<file path="src/rtl/key_remap_ctrl_pkg.sv">
// Shared constants and state encoding for the note-key remap controller.
// State values are visible on state_o and decoded by the display logic.
package key_remap_ctrl_pkg;

  localparam int NOTE_KEY_BITS     = 7;
  localparam int REMAP_TIMEOUT_CYC = 500_000_000;
  localparam int REMAP_TMR_BITS    = 29;

  typedef enum logic [2:0] {
    ST_PLAY  = 3'd0,
    ST_SRC   = 3'd1,
    ST_DST   = 3'd2,
    ST_WRITE = 3'd3,
    ST_ACK   = 3'd4
  } state_t;

endpackage

</file>
<file path="src/rtl/key_remap_ctrl_if.sv">
// Port bundle toward the remap table RAM: write strobe, one-hot address, one-hot data.
// Single-cycle writes, no backpressure; the RAM accepts every strobe.
interface key_remap_ctrl_if #(
  parameter int NOTE_KEY_BITS = key_remap_ctrl_pkg::NOTE_KEY_BITS
);
  logic                     rw;
  logic [NOTE_KEY_BITS-1:0] addr;
  logic [NOTE_KEY_BITS-1:0] wdata;

  modport master (output rw, addr, wdata);
  modport slave  (input  rw, addr, wdata);
endinterface

</file>
<file path="src/rtl/key_remap_ctrl_key_press_detect.sv">
// Registers key levels and flags a fresh press (from all-released), split into single and chord.
// Flags are 1 cycle after keys reach keys_q; no backpressure.
module key_press_detect #(
  parameter int NOTE_KEY_BITS = key_remap_ctrl_pkg::NOTE_KEY_BITS
) (
  input  logic                     clk,
  input  logic                     rst_n,
  input  logic [NOTE_KEY_BITS-1:0] keys,
  output logic                     press_valid,
  output logic                     press_multi,
  output logic                     keys_idle,
  output logic [NOTE_KEY_BITS-1:0] key_onehot
);

  logic [NOTE_KEY_BITS-1:0] keys_q;
  logic [NOTE_KEY_BITS-1:0] keys_prev;
  logic                     press;
  logic                     is_one;

  function automatic int unsigned popcount(input logic [NOTE_KEY_BITS-1:0] v);
    int unsigned n;
    n = 0;
    for (int i = 0; i < NOTE_KEY_BITS; i++) begin
      n += 32'(v[i]);
    end
    return n;
  endfunction

  always_ff @(posedge clk) begin
    if (!rst_n) begin
      keys_q    <= '0;
      keys_prev <= '0;
    end else begin
      keys_q    <= keys;
      keys_prev <= keys_q;
    end
  end

  // A press only counts when coming from all-released, so chords added later are ignored.
  assign press       = (keys_prev == '0) && (keys_q != '0);
  assign is_one      = (popcount(keys_q) == 1);
  assign press_valid = press && is_one;
  assign press_multi = press && !is_one;
  assign keys_idle   = (keys_q == '0);
  assign key_onehot  = is_one ? keys_q : '0;

endmodule

</file>
<file path="src/rtl/key_remap_ctrl.sv">
// Drives the remap table RAM: live read address in play mode, src/dst press dialogue + one write in remap mode.
// Play read path keys->ram_addr is 2 cycles; write strobe is a single cycle; no backpressure.
module key_remap_ctrl #(
  parameter int NOTE_KEY_BITS = key_remap_ctrl_pkg::NOTE_KEY_BITS,
  parameter int TIMEOUT_CYC   = key_remap_ctrl_pkg::REMAP_TIMEOUT_CYC,
  parameter int TMR_BITS      = key_remap_ctrl_pkg::REMAP_TMR_BITS
) (
  input  logic                     clk,
  input  logic                     rst_n,
  input  logic                     remap_en,
  input  logic [NOTE_KEY_BITS-1:0] keys,
  key_remap_ctrl_if.master         ram,
  output logic                     busy,
  output logic                     done,
  output logic                     err,
  output logic [2:0]               state_o
);
  import key_remap_ctrl_pkg::*;

  typedef logic [NOTE_KEY_BITS-1:0] key_t;

  state_t              state, state_n;
  logic [TMR_BITS-1:0] cnt, cnt_n;
  key_t                src, src_n;
  key_t                dst, dst_n;
  key_t                addr, addr_n;
  logic                err_n;
  logic                tmo;

  logic press_valid, press_multi, keys_idle;
  key_t key_onehot;

  key_press_detect #(.NOTE_KEY_BITS(NOTE_KEY_BITS)) u_detect (
    .clk         (clk),
    .rst_n       (rst_n),
    .keys        (keys),
    .press_valid (press_valid),
    .press_multi (press_multi),
    .keys_idle   (keys_idle),
    .key_onehot  (key_onehot)
  );

  always_ff @(posedge clk) begin
    if (!rst_n) begin
      state <= ST_PLAY;
      cnt   <= '0;
      src   <= '0;
      dst   <= '0;
      addr  <= '0;
      err   <= 1'b0;
    end else begin
      state <= state_n;
      cnt   <= cnt_n;
      src   <= src_n;
      dst   <= dst_n;
      addr  <= addr_n;
      err   <= err_n;
    end
  end

  assign tmo = (cnt == TMR_BITS'(TIMEOUT_CYC - 1));

  always_comb begin
    state_n = state;
    cnt_n   = '0;
    src_n   = src;
    dst_n   = dst;
    addr_n  = addr;
    err_n   = 1'b0;
    case (state)
      ST_PLAY: begin
        addr_n = key_onehot;
        err_n  = press_multi;
        if (remap_en) begin
          state_n = ST_SRC;
          addr_n  = '0;
        end
      end
      ST_SRC: begin
        cnt_n = cnt + 1'b1;
        if (!remap_en) begin
          state_n = ST_PLAY;
        end else if (press_valid) begin
          src_n   = key_onehot;
          state_n = ST_DST;
        end else if (tmo) begin
          err_n = 1'b1;
          cnt_n = '0;
        end else begin
          err_n = press_multi;
        end
      end
      ST_DST: begin
        cnt_n = cnt + 1'b1;
        if (!remap_en) begin
          state_n = ST_PLAY;
        end else if (press_valid) begin
          dst_n   = key_onehot;
          addr_n  = src;
          state_n = ST_WRITE;
        end else if (tmo) begin
          err_n   = 1'b1;
          src_n   = '0;
          state_n = ST_SRC;
        end else begin
          err_n = press_multi;
        end
      end
      ST_WRITE: begin
        state_n = ST_ACK;
      end
      ST_ACK: begin
        err_n = press_multi;
        if (keys_idle) begin
          state_n = remap_en ? ST_SRC : ST_PLAY;
        end
      end
      default: begin
        state_n = ST_PLAY;
      end
    endcase
    // Every state entry restarts the timeout window.
    if (state_n != state) begin
      cnt_n = '0;
    end
    if (state_n == ST_PLAY && state != ST_PLAY) begin
      addr_n = key_onehot;
    end
  end

  assign ram.rw    = (state == ST_WRITE);
  assign ram.addr  = addr;
  assign ram.wdata = (state == ST_WRITE) ? dst : '0;
  assign done      = (state == ST_WRITE);
  assign busy      = (state != ST_PLAY);
  assign state_o   = state;

endmodule

</file>
<file path="src/flat_wrapper.sv">
// flat-port wrapper written by rule: the top's interface ports become plain ports
module key_remap_ctrl_flat import key_remap_ctrl_pkg::*;
#(
  parameter int NOTE_KEY_BITS = key_remap_ctrl_pkg::NOTE_KEY_BITS,
  parameter int TIMEOUT_CYC   = key_remap_ctrl_pkg::REMAP_TIMEOUT_CYC,
  parameter int TMR_BITS      = key_remap_ctrl_pkg::REMAP_TMR_BITS
)
  (clk, rst_n, remap_en, keys, busy, done, err, state_o, ram_rw, ram_addr, ram_wdata);
  key_remap_ctrl_if #(.NOTE_KEY_BITS(NOTE_KEY_BITS)) ram_i ();
  input  logic clk;
  input  logic rst_n;
  input  logic remap_en;
  input  logic [NOTE_KEY_BITS-1:0] keys;
  output logic busy;
  output logic done;
  output logic err;
  output logic [2:0] state_o;
  output wire logic [$bits(ram_i.rw)-1:0] ram_rw;
  output wire logic [$bits(ram_i.addr)-1:0] ram_addr;
  output wire logic [$bits(ram_i.wdata)-1:0] ram_wdata;
  assign ram_rw = ram_i.rw;
  assign ram_addr = ram_i.addr;
  assign ram_wdata = ram_i.wdata;
  key_remap_ctrl #(.NOTE_KEY_BITS(NOTE_KEY_BITS), .TIMEOUT_CYC(TIMEOUT_CYC), .TMR_BITS(TMR_BITS)) u_core (.clk(clk), .rst_n(rst_n), .remap_en(remap_en), .keys(keys), .ram(ram_i), .busy(busy), .done(done), .err(err), .state_o(state_o));
endmodule
</file>
<file path="config.mk">
export PLATFORM = asap7
export DESIGN_NAME = key_remap_ctrl_flat
export DESIGN_NICKNAME = d
export VERILOG_FILES = /design/src/rtl/key_remap_ctrl_pkg.sv /design/src/rtl/key_remap_ctrl_if.sv /design/src/rtl/key_remap_ctrl_key_press_detect.sv /design/src/rtl/key_remap_ctrl.sv /design/src/flat_wrapper.sv
export SDC_FILE = /design/constraint.sdc
export NUM_CORES = 1
export LEC_CHECK = 0
export BUFFER_PORTS_ARGS = -buffer_cell BUFx2_ASAP7_75t_R
export CORE_MARGIN = 2.5
export CORE_UTILIZATION = 55
export CORNER = BC
export CTS_CLUSTER_DIAMETER = 25
export DETAILED_ROUTE_END_ITERATION = 8
export GPL_TIMING_DRIVEN = 0
export PLACE_DENSITY = 0.77
export SYNTH_ARGS = -nofsm -noshare
export SYNTH_HDL_FRONTEND = slang
export SYNTH_HIERARCHICAL = 1
export SYNTH_MINIMUM_KEEP_SIZE = 0
export SYNTH_SLANG_ARGS = --single-unit
</file>
<file path="constraint.sdc">
# times in ps, capacitances in fF
create_clock -name clk -period 420 [get_ports clk]
set_clock_uncertainty 5 [all_clocks]
set_input_delay 21 -clock clk [delete_from_list [all_inputs] [get_ports clk]]
set_output_delay 21 -clock clk [all_outputs]
set_load 1 [all_outputs]
</file>
==> results of run 1 <==
cell families (layout without fill, tap and decap cells):
family                   count (synthesis)  after routing  share of synthesized area (%)
flip-flops                              68             68                           39.7
XOR/XNOR                                11             11                           3.56
adder cells (fa/ha/maj)                  1              1                          0.408
buffers and inverters                   60            125                           7.23
AO/OA/AOI/OAI                           69             69                           16.4
AND/OR/NAND/NOR                        172            172                           32.7
sequential cells by signal, summed over array words and instances (netlist names):
signal                     cells
u_core/err                     1
u_core/dst                     7
u_core/u_detect/keys_prev      7
u_core/src                     7
u_core/u_detect/keys_q         7
u_core/state_o                 3
u_core/cnt                    29
u_core/ram.addr                7
cell usage after synthesis (all sizes together), types with 11 or more instances:
cell / n
OA211: 11
AND3: 24
OAI21: 11
OR3: 13
AND2: 50
OR4: 16
NAND2: 25
BUF: 25
DFFHQN: 68
AND4: 23
INV: 35
report_power, final:
part	internal (mW)	switching (mW)
clock	0.108	0.0890
combinational	0.0334	0.0337
sequential	0.248	0.00310
layout by cell type (no fill, tap or decap), drive strengths merged, types with 2 or more instances in the layout:
cell	instances
BUF	89
DFFHQN	68
AND2	50
INV	36
NAND2	25
AND3	24
AND4	23
OR4	16
OR3	13
OA211	11
OAI21	11
XOR2	10
AO21	10
NOR2	9
AO32	9
OA21	9
AOI21	8
AOI211	7
OR5	6
OR2	4
AO22	2
layer usage:
| layer | global-route usage, % | wire (µm) | share of wire (%) |
|---|---|---|---|
| M2 | 12.3 | 389 | 44 |
| M3 | 9.34 | 410 | 46 |
| M4 | 1.96 | 70 | 7.9 |
| M5 | 1.25 | 12 | 1.4 |
| M6 | 0 | 0 | 0 |
| M7 | 0 | 0 | 0 |
worst register-to-register path: stages (launching register included):
cell	delay [ps]
DFFHQNx1	40
INVx1	16
FAx1	53
BUFx3	20
AND2x2	15
AND2x2	14
OA211x2	21
OA21x2	21
AND3x2	29
INVx1	16
AO32x1	28
NAND2x1	10
OA31x2	25
AO32x1	24
BUFx6f	18
BUFx6f	16
AND4x2	27
path summary, 6_finish.rpt:
kind,startpoint,slack [ps],end,cells past startpoint
max,u_core/u_detect/keys_q[3],12,u_core/cnt[14],16
min,keys[6],3,u_core/u_detect/keys_q[6],4
max reg2reg,u_core/u_detect/keys_q[3],12,u_core/cnt[14],16
min reg2reg,u_core/cnt[7],41,u_core/cnt[7],2
layout make-up:
cell class	instances	area (µm²)	area share, %
multi-input combinational	253	26.5	46.1
sequential	68	19.8	34.5
timing repair buffer	49	3.60	6.26
buffer	25	2.08	3.63
tap	68	1.98	3.45
clock buffer	15	1.87	3.25
inverter	35	1.55	2.69
clock inverter	1	0.0729	0.127
stage by stage:
stage | power (mW) | util (%) | cell area [µm²]
2_1_floorplan | 0.312 | - | 50.0
3_3_place_gp | 0.322 | 62.4 | 54.2
4_1_cts | 0.514 | 65.9 | 57.2
6_report | 0.514 | 66.3 | 57.5
3_5_place_dp | 0.323 | 62.4 | 54.2
5_1_grt | 0.527 | 66.3 | 57.5
repair_timing:
action	CTS	global route
endpoints found under the hold margin	12	2
hold buffers	15	2
gates resized for setup	0	2
endpoints found under the setup margin	0	10
setup buffers	0	2
==> results.json, run 1 <==
{
  "ir_drop_mv": 2.36,
  "grt_max_degree": 14,
  "firstDrtPassIters": 4,
  "crit_type": "reg -> reg",
  "fin_ws_ps": 12.4,
  "finalCritPeriodShare_pct": 97.0,
  "initial_core_util_pct": 57.6,
  "fmax_ghz": 2.45,
  "num-nets-final": 452,
  "globalplace.congestion": 0.567,
  "max_stage_delay_ps": 52,
  "hpwl_um": 653,
  "power.density_nw_per_um2": 8950,
  "die_area_um2": 211,
  "fp.dieW_um": 14.5,
  "yosys-top-cells-area": "DFFHQNx1 (40%), AND2x2 (8.8%), NAND2x1 (4.4%)",
  "worstPathCellList": "INVx1, FAx1, BUFx3, AND2x2, AND2x2, OA211x2, OA21x2, AND3x2, INVx1, AO32x1, NAND2x1, OA31x2, AO32x1, BUFx6f, BUFx6f, AND4x2",
  "pin_count": 31,
  "dp.cells": 479,
  "grt_pass1_vias": 3183,
  "grt_first_pass_wirelength_um": 1460,
  "synthCells": 381,
  "ys_async_sr_fraction_pct": 0,
  "syn_to_final_growth_pct": 15.1,
  "yosysWarnings": 34,
  "ys_seq_elements": 68,
  "post-place-ws_ps": 8.15,
  "syn_avg_cell_area_um2": 0.131,
  "power.leakage_nw": 37.6,
  "holdWs_ps": 2.60,
  "hold_path.class": "in -> reg",
  "synth_nets": 392,
  "cap_violations": 0,
  "crit_path_start_kind": "flop",
  "numPortBuffers": 30,
  "hold_viol": 0,
  "finalSetupViolations": 0,
  "cp.buffers_inverters": 5,
  "ctsRootBufferMaster": "BUFx2",
  "post_drt_wl_per_cell_um": 1.72,
  "n_antenna_cell": 0,
  "worst_pin_slew_ps": 58.5,
  "htree_levels": 3,
  "ys_seq_area_share_pct": 39.7,
  "yosys.area.top_type": "DFFHQNx1",
  "dr_total_vias": 3512,
  "worstPathRequired_ps": 451,
  "overflow": 0,
  "clk_latency_ps": 46,
  "synth_top_area_share_pct": 39.7,
  "ant_nets": 0,
  "first_iter_violations": 82,
  "synth_area_um2": 50.0,
  "die_y_um": 14.5,
  "final_cells": 514,
  "maxSlewViolCount": 0,
  "clock_sinks": 68,
  "maxSlewHeadroom_pct": 81.7,
  "path_clk_slew_ps": 27,
  "rsz0062_at_grt": "false",
  "cts_tree": "built",
  "cp_top_family": "compound AO/OA/AOI/OAI gates",
  "path_max_fanout": 10,
  "setup_tns_ps": 0,
  "rows": 34,
  "ys.flop_type": "DFFHQNx1",
  "min_period_ps": 408,
  "drc_errors": 0,
  "track_usage_pct": 5.12,
  "cts_buffer_depth": 2,
  "status": "finished, final reports clean",
  "drt-total-wl_um": 883,
  "drive_above_1_share_pct": 44.8,
  "slowest_stage": "FAx1",
  "core_area_um2": 86.8,
  "critPathCaptureType": "flop",
  "numCtsBuffers": 9,
  "via_per_inst": 6.83,
  "yosysUniqueCellTypes": 36,
  "cp.arrival_ps": 439,
  "nFillCells": 486
}
Power figures use the tool's default switching activity.
==> inputs of run 2 (changes only) <==
CELL_PAD_IN_SITES_DETAIL_PLACEMENT = 0   (was default)
CELL_PAD_IN_SITES_GLOBAL_PLACEMENT = 1   (was default)
CORE_UTILIZATION = 48   (was 55)
PLACE_DENSITY = 0.82   (was 0.77)
==> results.json, run 2 (synthesis gave the netlist of run 1 again) <==
{
  "status": "finished, final reports clean",
  "drive_above_1_share_pct": 44.3,
  "path_clk_slew_ps": 24,
  "cp.buffers_inverters": 3,
  "post_drt_wl_per_cell_um": 1.73,
  "min_period_ps": 407,
  "maxSlewViolCount": 0,
  "cp_top_family": "compound AO/OA/AOI/OAI gates",
  "via_per_inst": 6.62,
  "track_usage_pct": 4.75,
  "cts_tree": "built",
  "worst_pin_slew_ps": 68.6,
  "layout_common_cells": "BUFx2 (79), DFFHQNx1 (68), AND2x2 (50), INVx1 (35), NAND2x1 (25)",
  "initial_core_util_pct": 49.3,
  "fp.dieW_um": 15.2,
  "crit_path_start_kind": "flop",
  "largest_reg_flops": 29,
  "htree_levels": 3,
  "numCtsBuffers": 9,
  "fin_area_um2": 56.9,
  "cts_buffer_depth": 2,
  "cap_violations": 0,
  "hold_path.class": "in -> reg",
  "holdWs_ps": 3.37,
  "path_max_fanout": 10,
  "worstPathRequired_ps": 452,
  "dr_total_vias": 3436,
  "finalCritPeriodShare_pct": 97.0,
  "ir_drop_mv": 2.33,
  "critPathCaptureType": "flop",
  "ctsRootBufferMaster": "BUFx2",
  "pin_count": 31,
  "grt_pass1_vias": 3046,
  "m2_usage_pct": 11.4,
  "globalplace.congestion": 0.542,
  "die_y_um": 15.2,
  "power.density_nw_per_um2": 7970,
  "rows": 37,
  "syn_to_final_growth_pct": 13.9,
  "rsz0062_at_grt": "false",
  "n_antenna_cell": 0,
  "maxSlewHeadroom_pct": 78.5,
  "cp.arrival_ps": 440,
  "num-nets-final": 451,
  "grt_max_degree": 14,
  "post-route-util_pct": 56.1,
  "slowest_stage": "FAx1",
  "drc_errors": 0,
  "core_area_um2": 101,
  "hold_viol": 0,
  "crit_type": "reg -> reg",
  "clk_latency_ps": 46,
  "m4_length_um": 78,
  "wl_m3_um": 405,
  "hpwl_um": 669,
  "use_m3_pct": 8.50,
  "max_stage_delay_ps": 62,
  "numPortBuffers": 30,
  "top_usage_layer": "M2",
  "grt_first_pass_wirelength_um": 1440,
  "fmax_ghz": 2.45,
  "overflow": 0,
  "top_register": "u_core/cnt",
  "ant_nets": 0,
  "power.leakage_nw": 36.7,
  "routedLengthm2_um": 404,
  "placed_area_um2": 54.3,
  "worstPathCellList": "INVx1, FAx1, XOR2x1, AND2x2, OA211x2, OA21x2, AND3x2, AO22x1, AO32x1, NAND2x1, OA31x2, AO32x1, BUFx6f, BUFx6f, AND4x2",
  "first_iter_violations": 95,
  "layout_commonest_cell": "BUFx2",
  "ctsResizeCount": 0,
  "clock_sinks": 68,
  "setup_tns_ps": 0,
  "finalSetupViolations": 0,
  "firstDrtPassIters": 2,
  "grt_use_m4_pct": 2.06,
  "drt-total-wl_um": 900,
  "die_area_um2": 231
}
[run 2: changes by cell type in the layout (fill, tap and decap cells not counted), sizes merged]
| cell | change |
|---|---|
| BUF | -1 |
[run 2: path summary, 6_finish.rpt]
path         slack, ps  depth (start not counted)                        end                      start
max                 13                         15             u_core/cnt[19]  u_core/u_detect/keys_q[0]
min                  3                          4  u_core/u_detect/keys_q[5]                    keys[5]
max reg2reg         13                         15             u_core/cnt[19]  u_core/u_detect/keys_q[0]
min reg2reg         41                          2              u_core/cnt[7]              u_core/cnt[7]
[run 2: routing by layer]
layer / share of wire, % / vias up
M7: 0 / -
M6: 0 / 0
M5: 1.4 / 0
M4: 8.7 / 17
M3: 45 / 144
M2: 45 / 1829
M1: - / 1446
[run 2: cell type report]
type | instances | area, µm²
Multi-Input combinational cell | 253 | 26.5
Timing Repair Buffer | 48 | 3.51
Clock buffer | 15 | 1.18
Inverter | 35 | 1.53
Clock inverter | 1 | 0.0729
Fill cell | 576 | 44.5
Tap cell | 74 | 2.16
Buffer | 25 | 2.08
Sequential cell | 68 | 19.8
[run 2: what timing repair did]
action,4_1_cts,5_1_grt
setup buffers,0,1
endpoints found under the hold margin,13,2
hold buffers,15,2
endpoints found under the setup margin,0,9
[run 2: tightest hold or removal path, delay by kind of cell]
family                 cells  cell delay (ps)
buffers and inverters      3               34
and+or+nand+nor            1               13
[run 2: power by group]
group | leakage (nW) | switching (mW) | total, mW | internal (mW)
clock | 0.788 | 0.0837 | 0.137 | 0.0530
sequential | 11.2 | 0.00308 | 0.251 | 0.248
combinational | 24.8 | 0.0335 | 0.0661 | 0.0325
total | 36.7 | 0.120 | 0.453 | 0.333
[run 2: through the flow]
stage	setup WS (ps)	total power, mW	instances
floorplan	33.2	0.312	381
finish	12.6	0.453	519
CTS	9.86	0.454	516
global placement	9.66	0.323	485
detailed placement	8.06	0.323	485
global route	2.05	0.466	519
==> inputs of run 3 (changes only) <==
CTS_CLUSTER_SIZE = 28   (was default)
clock period = 400 ps   (was 420 ps; I/O delays follow)
==> results.json, run 3 (synthesis gave the netlist of run 1 again) <==
{
  "status": "finished, final reports clean",
  "path_max_fanout": 10,
  "syn_to_final_growth_pct": 14.5,
  "numPortBuffers": 30,
  "path_clk_slew_ps": 23,
  "min_period_ps": 386,
  "clk_latency_ps": 45,
  "setup_tns_ps": 0,
  "hold_viol": 0,
  "maxSlewViolCount": 0,
  "crit_type": "reg -> reg",
  "finalCritPeriodShare_pct": 96.5,
  "firstDrtPassIters": 4,
  "hpwl_um": 669,
  "critPathCaptureType": "flop",
  "holdWs_ps": 3.31,
  "p_clk_share_pct": 30.0,
  "worstPathRequired_ps": 432,
  "worst_pin_slew_ps": 59.4,
  "placed_area_um2": 54.3,
  "ctsRootBufferMaster": "BUFx2",
  "pwr-share-comb_pct": 14.8,
  "final_cells": 523,
  "initial_core_util_pct": 49.3,
  "cp.arrival_ps": 418,
  "n_antenna_cell": 0,
  "top_register": "u_core/cnt",
  "fmax_ghz": 2.59,
  "layout_common_cells": "BUFx2 (82), DFFHQNx1 (68), AND2x2 (50), INVx1 (34), NAND2x1 (25)",
  "grt_first_pass_wirelength_um": 1440,
  "fp.dieW_um": 15.2,
  "cts_tree": "built",
  "num-nets-final": 455,
  "dp.cells": 485,
  "swShare_pct": 26.5,
  "power.internal_uw": 351,
  "via_per_inst": 6.65,
  "drive_above_1_share_pct": 45.0,
  "globalplace.congestion": 0.542,
  "grt_pass1_vias": 3057,
  "clock_sinks": 68,
  "post_drt_wl_per_cell_um": 1.71,
  "finalSetupViolations": 0,
  "crit_path_start_kind": "flop",
  "post-place-ws_ps": -11.9,
  "drc_errors": 0,
  "pwr-share-seq_pct": 55.2,
  "track_usage_pct": 4.76,
  "power.density_nw_per_um2": 8340,
  "cts_buffer_depth": 2,
  "htree_levels": 3,
  "fin_ws_ps": 13.9,
  "pin_count": 31,
  "numCtsBuffers": 9,
  "ir_drop_mv": 2.44,
  "rows": 37,
  "die_area_um2": 231,
  "p_sw_uw": 126,
  "layout_commonest_cell": "BUFx2",
  "hold_path.class": "in -> reg",
  "first_iter_violations": 84,
  "overflow": 0,
  "core_area_um2": 101,
  "power.leakage_nw": 37.0,
  "ant_nets": 0,
  "largest_reg_flops": 29,
  "maxSlewHeadroom_pct": 81.4,
  "rsz0062_at_grt": "false",
  "dr_total_vias": 3480,
  "grt_max_degree": 14,
  "fin_area_um2": 57.2,
  "die_y_um": 15.2,
  "drt-total-wl_um": 896,
  "cap_violations": 0
}
==> run 3: cell types whose count changed in the layout (fill, tap and decap cells not counted), sizes merged <==
cell / before / now
BUF: 88 / 92
==> run 3: repair_timing <==
item,in CTS,in global routing
setup buffers,2,0
hold buffers,15,5
endpoints found under the hold margin,13,5
pin swaps,1,0
gates resized for setup,0,1
setup endpoints to repair,10,8
==> run 3: critical path, stage by stage (launching register included) <==
cell	delay, ps
DFFHQNx1	40
INVx1	16
FAx1	33
BUFx3	19
AND2x2	16
AND2x2	14
OA211x2	21
OA21x2	20
AND3x2	28
INVx1	16
AO32x1	27
NAND2x1	10
OA31x2	24
AO32x1	24
BUFx6f	18
BUFx6f	16
AND4x2	25
==> run 3: stage by stage <==
step	utilization, %	total power, mW
final	56.4	0.477
after global placement	53.6	0.339
after CTS	56.1	0.478
after global routing	56.4	0.491
after detailed placement	53.6	0.339
after floorplan	-	0.327
==> run 3: worst paths after layout <==
path                             startpoint                        end  slack, ps  depth (start not counted)
setup / recovery  u_core/u_detect/keys_q[3]             u_core/cnt[19]         14                         16
hold / removal                      keys[1]  u_core/u_detect/keys_q[1]          3                          4
setup reg to reg  u_core/u_detect/keys_q[3]             u_core/cnt[19]         14                         16
hold reg to reg               u_core/cnt[7]              u_core/cnt[7]         41                          2
==> run 3: power groups by stage <==
stage | Combinational (mW) | Sequential, mW | Clock [mW]
global placement | 0.0654 | 0.274 | 0
global route | 0.0747 | 0.264 | 0.152
detailed placement | 0.0658 | 0.274 | 0
CTS | 0.0701 | 0.263 | 0.145
finish | 0.0707 | 0.263 | 0.143
floorplan | 0.0540 | 0.273 | 0
==> run 3: final cells by class <==
class / count / area [µm²]
Multi-Input combinational cell: 253 / 26.5
Clock inverter: 1 / 0.0729
Tap cell: 74 / 2.16
Buffer: 25 / 2.08
Sequential cell: 68 / 19.8
Inverter: 35 / 1.55
Clock buffer: 15 / 1.18
Fill cell: 573 / 44.2
Timing Repair Buffer: 52 / 3.82
==> run 3: per-layer routing <==
layer / track usage (%) / up-vias / wire [µm]
M2: 11.4 / 1834 / 393
M3: 8.52 / 169 / 404
M1: - / 1454 / -
M4: 2.06 / 23 / 83
M7: 0 / - / 0
M5: 1.25 / 0 / 14
M6: 0 / 0 / 0
